### src/rtl/cpu_types_pkg.sv
// cpu_types_pkg
// Types shared by the request unit and its link register.
//   reqstate_t : request sequencer states (FETCH, DATA, HALTED)
//   word_t     : one machine word
//   DEFAULT_WORD_LSB : low address bits that select a byte within a word
package cpu_types_pkg;

  typedef enum logic [1:0] {
    FETCH  = 2'd0,
    DATA   = 2'd1,
    HALTED = 2'd2
  } reqstate_t;

  localparam int WORD_W = 32;
  typedef logic [WORD_W-1:0] word_t;

  localparam int DEFAULT_WORD_LSB = 2;

endpackage

### src/rtl/link_register.sv
// link_register
// Holds the LL/SC reservation: a valid bit and the linked address.
// Ports:
//   clk_i, rst_ni  : clock and asynchronous active-low reset
//   set_i          : LL retiring; load setAddr_i and mark the link valid
//   setAddr_i      : address recorded by an LL
//   clear_i        : SC commit or plain store to the linked word
//   snoop_i        : another agent wrote snoopAddr_i this cycle
//   snoopAddr_i    : snooped write address
//   cmpAddr_i      : address compared against the link
//   match_o        : link valid and cmpAddr_i is in the linked word
module link_register
  import cpu_types_pkg::*;
#(
  parameter int ADDR_W   = 32,
  parameter int WORD_LSB = DEFAULT_WORD_LSB
) (
  input  logic              clk_i,
  input  logic              rst_ni,
  input  logic              set_i,
  input  logic [ADDR_W-1:0] setAddr_i,
  input  logic              clear_i,
  input  logic              snoop_i,
  input  logic [ADDR_W-1:0] snoopAddr_i,
  input  logic [ADDR_W-1:0] cmpAddr_i,
  output logic              match_o
);

  // Byte-select bits are masked out so any address inside the word matches.
  localparam logic [ADDR_W-1:0] WordMask = {ADDR_W{1'b1}} << WORD_LSB;

  logic              linkValid_q, linkValid_d;
  logic [ADDR_W-1:0] linkAddr_q, linkAddr_d;
  logic              snoopHit;

  assign snoopHit = snoop_i & linkValid_q &
                    (((snoopAddr_i ^ linkAddr_q) & WordMask) == '0);
  assign match_o  = linkValid_q &
                    (((cmpAddr_i ^ linkAddr_q) & WordMask) == '0);

  // A new LL wins over a snoop or clear landing in the same cycle.
  always_comb begin
    linkValid_d = linkValid_q;
    linkAddr_d  = linkAddr_q;
    if (set_i) begin
      linkValid_d = 1'b1;
      linkAddr_d  = setAddr_i;
    end else if (clear_i || snoopHit) begin
      linkValid_d = 1'b0;
    end
  end

  always_ff @(posedge clk_i or negedge rst_ni) begin
    if (!rst_ni) begin
      linkValid_q <= 1'b0;
      linkAddr_q  <= '0;
    end else begin
      linkValid_q <= linkValid_d;
      linkAddr_q  <= linkAddr_d;
    end
  end

endmodule

### src/rtl/request_unit.sv
// request_unit
// Sequences instruction fetch and data access with the memory arbiter,
// strobes the PC once per retired instruction, latches HALT and owns the
// LL/SC link register.
// Ports:
//   CLK, nRST                 : clock and asynchronous active-low reset
//   iREN_in, dREN_in, dWEN_in : decoder fetch / load / store requests
//   halt_in, atomic_in        : decoder HALT and LL/SC flags
//   daddr_in                  : data address from the ALU
//   ihit, dhit                : fetch / data access complete
//   snoop_valid, snoop_addr   : remote write observed on the bus
//   imemREN                   : instruction read enable
//   dmemREN, dmemWEN          : registered data read / write enables
//   pc_en                     : one-cycle PC update strobe
//   sc_success                : SC result, valid while pc_en retires an SC
//   halted                    : sticky halt
module request_unit
  import cpu_types_pkg::*;
#(
  parameter int ADDR_W   = 32,
  parameter int WORD_LSB = DEFAULT_WORD_LSB
) (
  input  logic              CLK,
  input  logic              nRST,
  input  logic              iREN_in,
  input  logic              dREN_in,
  input  logic              dWEN_in,
  input  logic              halt_in,
  input  logic              atomic_in,
  input  logic [ADDR_W-1:0] daddr_in,
  input  logic              ihit,
  input  logic              dhit,
  input  logic              snoop_valid,
  input  logic [ADDR_W-1:0] snoop_addr,
  output logic              imemREN,
  output logic              dmemREN,
  output logic              dmemWEN,
  output logic              pc_en,
  output logic              sc_success,
  output logic              halted
);

  reqstate_t         state_q, state_d;
  logic              dmemREN_q, dmemREN_d;
  logic              dmemWEN_q, dmemWEN_d;
  logic              atomic_q, atomic_d;
  logic [ADDR_W-1:0] reqAddr_q, reqAddr_d;

  logic              linkSet, linkClear, linkMatch;
  logic [ADDR_W-1:0] cmpAddr;
  logic              scReq, dataReq;

  // The request is captured at the FETCH exit so decoder changes during
  // DATA have no effect; the captured address drives link updates.
  assign scReq   = atomic_in & dWEN_in;
  assign dataReq = dREN_in | dWEN_in;
  assign cmpAddr = (state_q == DATA) ? reqAddr_q : daddr_in;

  link_register #(
    .ADDR_W   (ADDR_W),
    .WORD_LSB (WORD_LSB)
  ) u_link (
    .clk_i       (CLK),
    .rst_ni      (nRST),
    .set_i       (linkSet),
    .setAddr_i   (reqAddr_q),
    .clear_i     (linkClear),
    .snoop_i     (snoop_valid),
    .snoopAddr_i (snoop_addr),
    .cmpAddr_i   (cmpAddr),
    .match_o     (linkMatch)
  );

  // A failed SC never reaches DATA and retires like an ALU op.
  always_comb begin
    state_d   = state_q;
    dmemREN_d = dmemREN_q;
    dmemWEN_d = dmemWEN_q;
    atomic_d  = atomic_q;
    reqAddr_d = reqAddr_q;
    pc_en     = 1'b0;
    linkSet   = 1'b0;
    linkClear = 1'b0;
    case (state_q)
      FETCH: begin
        if (ihit) begin
          if (halt_in) begin
            state_d = HALTED;
          end else if (dataReq && !(scReq && !linkMatch)) begin
            state_d   = DATA;
            dmemREN_d = dREN_in;
            dmemWEN_d = dWEN_in;
            atomic_d  = atomic_in;
            reqAddr_d = daddr_in;
          end else begin
            pc_en = 1'b1;
          end
        end
      end
      DATA: begin
        if (dhit) begin
          state_d   = FETCH;
          dmemREN_d = 1'b0;
          dmemWEN_d = 1'b0;
          atomic_d  = 1'b0;
          pc_en     = 1'b1;
          if (atomic_q && dmemREN_q) begin
            linkSet = 1'b1;
          end else if (dmemWEN_q && (atomic_q || linkMatch)) begin
            linkClear = 1'b1;
          end
        end
      end
      HALTED: begin
      end
      default: state_d = FETCH;
    endcase
  end

  always_ff @(posedge CLK or negedge nRST) begin
    if (!nRST) begin
      state_q   <= FETCH;
      dmemREN_q <= 1'b0;
      dmemWEN_q <= 1'b0;
      atomic_q  <= 1'b0;
      reqAddr_q <= '0;
    end else begin
      state_q   <= state_d;
      dmemREN_q <= dmemREN_d;
      dmemWEN_q <= dmemWEN_d;
      atomic_q  <= atomic_d;
      reqAddr_q <= reqAddr_d;
    end
  end

  // An SC only holds DATA after passing its link check, so the registered
  // atomic write itself is the success indication.
  assign imemREN    = iREN_in & (state_q == FETCH);
  assign dmemREN    = dmemREN_q;
  assign dmemWEN    = dmemWEN_q;
  assign sc_success = atomic_q & dmemWEN_q;
  assign halted     = (state_q == HALTED);

endmodule
### config.mk
export PLATFORM = asap7
export DESIGN_NAME = request_unit
export DESIGN_NICKNAME = d
export VERILOG_FILES = /design/src/rtl/cpu_types_pkg.sv /design/src/rtl/link_register.sv /design/src/rtl/request_unit.sv
export SDC_FILE = /design/constraint.sdc
export NUM_CORES = 1
export LEC_CHECK = 0
export BUFFER_PORTS_ARGS = -buffer_cell BUFx2_ASAP7_75t_R
export CAP_MARGIN = 40
export CORE_AREA = 1.2 1.2 11.9 13.1
export CORNER = BC
export CTS_CLUSTER_DIAMETER = 15
export DETAILED_ROUTE_END_ITERATION = 8
export DIE_AREA = 0 0 13.1 14.3
export PLACE_DENSITY = 0.82
export SLEW_MARGIN = 10
export SYNTH_ARGS = -nofsm -noshare
export SYNTH_HDL_FRONTEND = slang
export SYNTH_SLANG_ARGS = --single-unit
export TNS_END_PERCENT = 50
### constraint.sdc
# times in ps, capacitances in fF
create_clock -name CLK -period 285 [get_ports CLK]
set_input_delay 0 -clock CLK [delete_from_list [all_inputs] [get_ports CLK]]
set_output_delay 0 -clock CLK [all_outputs]
set_load 2 [all_outputs]
==> run_results.csv, run 1 <==
group,metric,value,unit
status,status,"finished with violations",
status,violations,"negative setup slack",
routing,drc,0,
power,switching_power,0.000321,W
worst_setup_path,crit_family,"simple AND/OR/NAND/NOR gates",
worst_setup_path,cp-end-kind,"output port",
floorplanning,ios,80,
worst_setup_path,cp_max_fo,13,
power,power_frac_seq,46.8,%
timing,slew_violations,0,
clock_tree,cts_tree,"built",
timing,holdWs,2.34,ps
timing,tightest_slew,114,ps
worst_setup_path,max_stage_delay,55,ps
routing,drt_wl_total,1.65,mm
placement,placedCellCount,704,
layout,diodes,0,
floorplanning,rows,43,
yosys,synth_top_area_share,39.4,%
yosys,synthDistinctLibCells,34,
yosys,syn_inst,472,
timing,finalCritPeriodShare,114,%
run,drv_cap,0,
timing,tns,-859,ps
power,swShare,32.1,%
routing,wl_m3,834,microns
timing,clock_skew,3.11,ps
placement,dpl.hpwl,1.20,mm
yosys,synth_area_leader_cell,"DFFASRHQNx1",
global_route,grt_max_degree,36,
placement,portBuffers,75,
clock_tree,cts_buffers,9,
routing,vias,5626,
layout,layout_common_cells,"158 x BUFx2, 66 x DFFASRHQNx1, 66 x TIEHIx1",
timing,final_hold_viol_count,0,
layout,layout.nets,788,
yosys,avgSynthCellArea,0.135,sq um
worst_setup_path,r2r_slack,-31,ps
global_route,grt_remaining_overflow,0,
layout,layout_commonest_cell,"BUFx2",
routing,m2_length,535,microns
yosys,synth_area,63.5,sq um
layout,register_area,25.0,sq um
global_route,grt_pass1_vias,5193,
floorplanning,die_h,14.3,microns
timing,period_minus_slack,325,ps
floorplanning,die_w,13.1,microns
clock_tree,htreeDepth,3,
hold_path,hold_class,"input port to flip-flop",
worst_setup_path,path_buf_inv,4,
routing,ant_nets,0,
worst_setup_path,critPathRequiredTime,285,ps
clock_tree,cts.reportedPaths.clkPinSlew,16,ps
power,p_int,0.000680,W
yosys,ys_ff_latch,66,
timing,setup_slack,-40.0,ps
yosys,yosysWarningCount,1,
timing,rsz0062_at_grt,"true",
layout,num-fill-cells,616,
power,p_leak,48.8,nW
global_route,grt_first_pass_wirelength,2.55,mm
timing,slew_headroom,64.3,%
worst_setup_path,cpMaxStageDelayCell,"DFFASRHQNx1",
floorplanning,start_util,51.4,%
yosys,yosysSeqAreaShare,39.4,%
timing,fmax,3080,MHz
layout,final_util,68.1,%
worst_setup_path,arrival,325,ps
layout,drive_gt1_share,45.7,%
layout,finalNonFillerCells,804,
power,ir_drop,0.00724,V
yosys,ys_top_cells_by_area,"DFFASRHQNx1 39%, AND3x1 7.4%, OA21x2 7.1%",
clock_tree,cts_root_buffer,"BUFx4",
power,combinationalPowerShare,29.1,%
layout,multi_input_comb_area,33.9,sq um
routing,avgRoutedWirePerCell,2.05,microns
clock_tree,clockBufferDepth,2,
power,p_per_area,11900,mW/mm^2
placement,gp_congestion,0.623,
clock_tree,clkLatencyLatePin,46,ps
worst_setup_path,startpoint_type,"flip-flop",
global_route,grtUsageTotal,10.5,%
routing,wl_m4,215,microns
layout,syn_to_final_growth,32.4,%
floorplanning,core,124,sq um
routing,vias_per_cell,7.00,
power,p_clk_share,24.1,%
clock_tree,cts_sinks,66,
routing,drtIter0Drc,133,
worst_setup_path,critical_path_class,"flip-flop to output port",
floorplanning,die_area,187,sq um
timing,setup_viol,35,
routing,drtPass1Iterations,4,
worst_setup_path,crit_chain,"INVx2 > BUFx4f > OA21x2 > OR3x1 > AND5x1 > AND4x1 > AND5x1 > OA22x2 > BUFx3 > OAI22x1 > AND2x2 > BUFx3",
-- state kept, by name, summed over array words and instances (netlist names) --
signal	flops
atomic_q	1
dmemREN	1
dmemWEN	1
reqAddr_q	30
state_q	2
u_link.linkAddr_q	30
u_link.linkValid_q	1
-- routing by layer --
layer | share of wire (%) | global-route usage [%]
M7 | 0 | 0
M4 | 13 | 2.41
M5 | 3.9 | 3.31
M6 | 0 | 0
M3 | 51 | 21.5
M2 | 32 | 24.1
-- worst register-to-register path, delay by kind of cell, from the launching register on --
family                 cells  stage delay (ps)
flip-flops                 1               55
AND/OR/NAND/NOR            5              122
AO/OA/AOI/OAI              3               56
buffers and inverters      4               70
-- synthesized netlist by cell type --
cell,n
AND4x1,14
OAI22x1,5
NAND2x1,27
AO21x2,16
AO221x1,3
BUFx3,9
AO32x1,3
INVx3,1
NAND2x2,1
AO21x1,15
AOI211x1,1
INVx2,1
AND5x1,5
OA211x2,6
DFFASRHQNx1,66
AO22x1,3
AND3x1,54
NOR2x1,6
INVx1,51
AND2x2,15
OR3x1,28
OAI21x1,11
TIEHIx1,1
OA22x2,1
OR5x1,1
OR2x2,3
BUFx2,20
OA21x2,44
NAND3x1,1
AOI21x1,22
OR4x1,10
XOR2x2,3
OA222x2,2
XNOR2x2,23
-- power by group through the flow --
stage	sequential, W	combinational (W)	clock [W]
after global placement	0.000475	0.000256	0
after CTS	0.000468	0.000288	0.000241
after global routing	0.000472	0.000304	0.000253
after floorplan	0.000469	0.000187	0
final	0.000469	0.000291	0.000242
after detailed placement	0.000476	0.000262	0
-- path summary, 6_finish.rpt --
path,depth (start not counted),to,start
worst min register to register,1,reqAddr_q[9],reqAddr_q[9]
worst max-delay path,12,pc_en,state_q[1]
max in group asynchronous,5,reqAddr_q[23],nRST
worst max register to register,12,reqAddr_q[7],state_q[1]
worst min-delay path,5,reqAddr_q[8],daddr_in[8]
min in group asynchronous,6,u_link.linkAddr_q[11],nRST
-- final cells by class --
class                      instances  area share [%]
clock buffer                      13            1.68
multi-input combinational        323            40.3
timing repair buffer             195            18.9
tap                               86            2.98
inverter                          53            2.81
tie                               66            3.43
clock inverter                     2           0.173
sequential                        66            29.8
-- repair_timing --
item                                    in CTS  in global routing
endpoints found under the setup margin      35                 35
pin swaps                                    4                  0
hold buffers                                81                  1
setup buffers                                2                  0
hold endpoints to repair                    66                  1
cloned                                       1                  0
gates resized for setup                      7                  0
-- cells by family after synthesis --
family | Yosys count | share of synthesized area [%]
simple gates | 165 | 23.8
compound gates | 132 | 22.9
buf+inv | 82 | 7.26
flops | 66 | 39.4
xor+xnor | 26 | 6.57
other cells | 1 | 0.0689
-- through the flow --
stage / total power, W / worst slack, ps / cell area [sq um]
after floorplan: 0.000656 / -2.60 / 66.6
after global routing: 0.00103 / -46.5 / 84.1
after global placement: 0.000731 / -14.9 / 75.8
after CTS: 0.000997 / -38.5 / 84.0
final: 0.00100 / -40.0 / 84.1
after detailed placement: 0.000738 / -18.4 / 76.1
Note: power is estimated with default switching activity, not from simulation.
==> run 2: changes to the inputs <==
Settings changed: SETUP_SLACK_MARGIN set to 10.0.
==> run_results.csv, run 2 (synthesized netlist as in run 1, its figures left out) <==
group,metric,value,unit
clock_tree,cts_buffers,9,
floorplanning,core,124,sq um
status,violations,"negative setup slack",
worst_setup_path,startpoint_type,"flip-flop",
power,p_int,0.000677,W
clock_tree,htreeDepth,3,
timing,clock_skew,2.76,ps
worst_setup_path,cpMaxStageDelayCell,"DFFASRHQNx1",
timing,tightest_slew,101,ps
worst_setup_path,cp-end-kind,"output port",
worst_setup_path,crit_family,"simple AND/OR/NAND/NOR gates",
floorplanning,rows,43,
worst_setup_path,path_buf_inv,3,
worst_setup_path,crit_top_cell,"AND5x1",
routing,vias,5669,
worst_setup_path,max_stage_delay,52,ps
layout,final_util,67.7,%
routing,drtIter0Drc,124,
layout,layout.nets,784,
clock_tree,clockBufferDepth,2,
hold_path,hp-start,"daddr_in[17]",
routing,avgRoutedWirePerCell,2.10,microns
layout,diodes,0,
floorplanning,die_h,14.3,microns
run,drv_cap,0,
power,p_per_area,12000,mW/mm^2
clock_tree,cts_root_buffer,"BUFx4",
layout,drive_gt1_share,45.1,%
timing,finalCritPeriodShare,120,%
routing,drc,0,
placement,placedCellCount,700,
global_route,use_m2,23.0,%
worst_setup_path,crit_path_start,"state_q[0]",
timing,setup_viol,36,
layout,layout_commonest_cell,"BUFx2",
layout,syn_to_final_growth,31.6,%
global_route,grt_first_pass_wirelength,2.60,mm
layout,finalNonFillerCells,800,
routing,drt_wl_total,1.68,mm
timing,final_hold_viol_count,0,
global_route,grtUsageTotal,10.9,%
timing,slew_violations,0,
global_route,grt_pass1_vias,5352,
global_route,busiest_layer,"M2",
global_route,grt_max_degree,42,
routing,vias_per_cell,7.09,
clock_tree,cts_sinks,66,
worst_setup_path,crit_chain,"BUFx10 > OA21x2 > OAI21x1 > AND5x1 > AND4x1 > AND5x1 > OA22x2 > BUFx3 > OAI22x1 > AND2x2 > BUFx2",
hold_path,hold_class,"input port to flip-flop",
timing,rsz0062_at_grt,"true",
timing,slew_headroom,68.4,%
timing,holdWs,1.01,ps
layout,reg.largest.list,"reqAddr_q x30, u_link.linkAddr_q x30, state_q x2",
timing,tns,-1429,ps
routing,drtPass1Iterations,4,
clock_tree,clkLatencyLatePin,46,ps
global_route,grtUsagem3,23.0,%
floorplanning,die_w,13.1,microns
worst_setup_path,critPathRequiredTime,285,ps
worst_setup_path,cp_max_fo,41,
clock_tree,cts_tree,"built",
timing,period_minus_slack,343,ps
power,ir_drop,0.00674,V
status,status,"finished with violations",
global_route,grt_remaining_overflow,0,
floorplanning,die_area,187,sq um
power,combinationalPowerShare,29.3,%
routing,ant_nets,0,
placement,gp_congestion,0.586,
power,p_leak,48.0,nW
placement,portBuffers,75,
floorplanning,ios,80,
power,p_clk_share,23.9,%
placement,dpl.hpwl,1.20,mm
worst_setup_path,arrival,343,ps
timing,setup_slack,-58.2,ps
layout,layout_common_cells,"159 x BUFx2, 66 x DFFASRHQNx1, 66 x TIEHIx1",
worst_setup_path,critical_path_class,"flip-flop to output port",
global_route,use_m4,3.08,%
power,power_frac_seq,46.8,%
timing,fmax,2910,MHz
worst_setup_path,reg2reg_from,"state_q[0]",
floorplanning,start_util,51.4,%
power,swShare,32.3,%
power,switching_power,0.000323,W
clock_tree,cts.reportedPaths.clkPinSlew,16,ps
==> run 2: layout make-up <==
class / instances / area [sq um]
tie: 66 / 2.89
fill: 606 / 39.9
multi-input combinational: 323 / 33.9
clock buffer: 13 / 1.37
timing repair buffer: 191 / 15.4
tap: 86 / 2.51
inverter: 53 / 2.36
sequential: 66 / 25.0
clock inverter: 2 / 0.146
==> run 2: per-stage QoR <==
| step | total power, W | setup slack [ps] | instance area [sq um] |
|---|---|---|---|
| global placement | 0.000732 | -8.76 | 75.3 |
| global route | 0.00102 | -50.0 | 83.6 |
| floorplan | 0.000656 | -2.60 | 66.6 |
| CTS | 0.000996 | -39.0 | 83.6 |
| detailed placement | 0.000739 | -14.3 | 75.7 |
| finish | 0.00100 | -58.2 | 83.6 |
==> run 2: worst reg2reg max path: stages (launching register included) <==
cell and delay, ps:
DFFASRHQNx1 52, BUFx10 27, OA21x2 50, OAI21x1 9, AND5x1 31, AND4x1 23
AND5x1 32, OA22x2 20, BUFx3 20, BUFx6f 19, AND3x1 21, AO21x2 13
==> run 2: path summary, 6_finish.rpt <==
kind / slack (ps) / cells after the start / end
min in group asynchronous: 11 / 6 / reqAddr_q[24]
max in group asynchronous: 245 / 5 / dmemWEN
worst min register to register: 43 / 1 / reqAddr_q[24]
worst max-delay path: -58 / 11 / pc_en
worst min-delay path: 1 / 5 / reqAddr_q[17]
worst max register to register: -45 / 11 / reqAddr_q[13]
==> run 2: power by group through the flow <==
stage,sequential [W],clock [W],combinational (W)
floorplan,0.000469,0,0.000187
global placement,0.000474,0,0.000257
detailed placement,0.000475,0,0.000263
CTS,0.000467,0.000239,0.000290
global route,0.000472,0.000247,0.000305
finish,0.000468,0.000239,0.000293
==> run 2: timing repair <==
| action | 4_1_cts | 5_1_grt |
|---|---|---|
| resized for setup | 5 | 0 |
| hold buffers | 80 | 0 |
| cloned | 3 | 0 |
| setup endpoints to repair | 35 | 36 |
| setup buffers | 2 | 0 |
| pin swaps | 1 | 3 |
| hold endpoints to repair | 65 | 0 |
==> run 2: routing by layer <==
metal	share of wire, %	wire length, microns
M7	0	0
M6	0	0
M5	4.4	74
M4	14	231
M3	51	864
M2	30	513
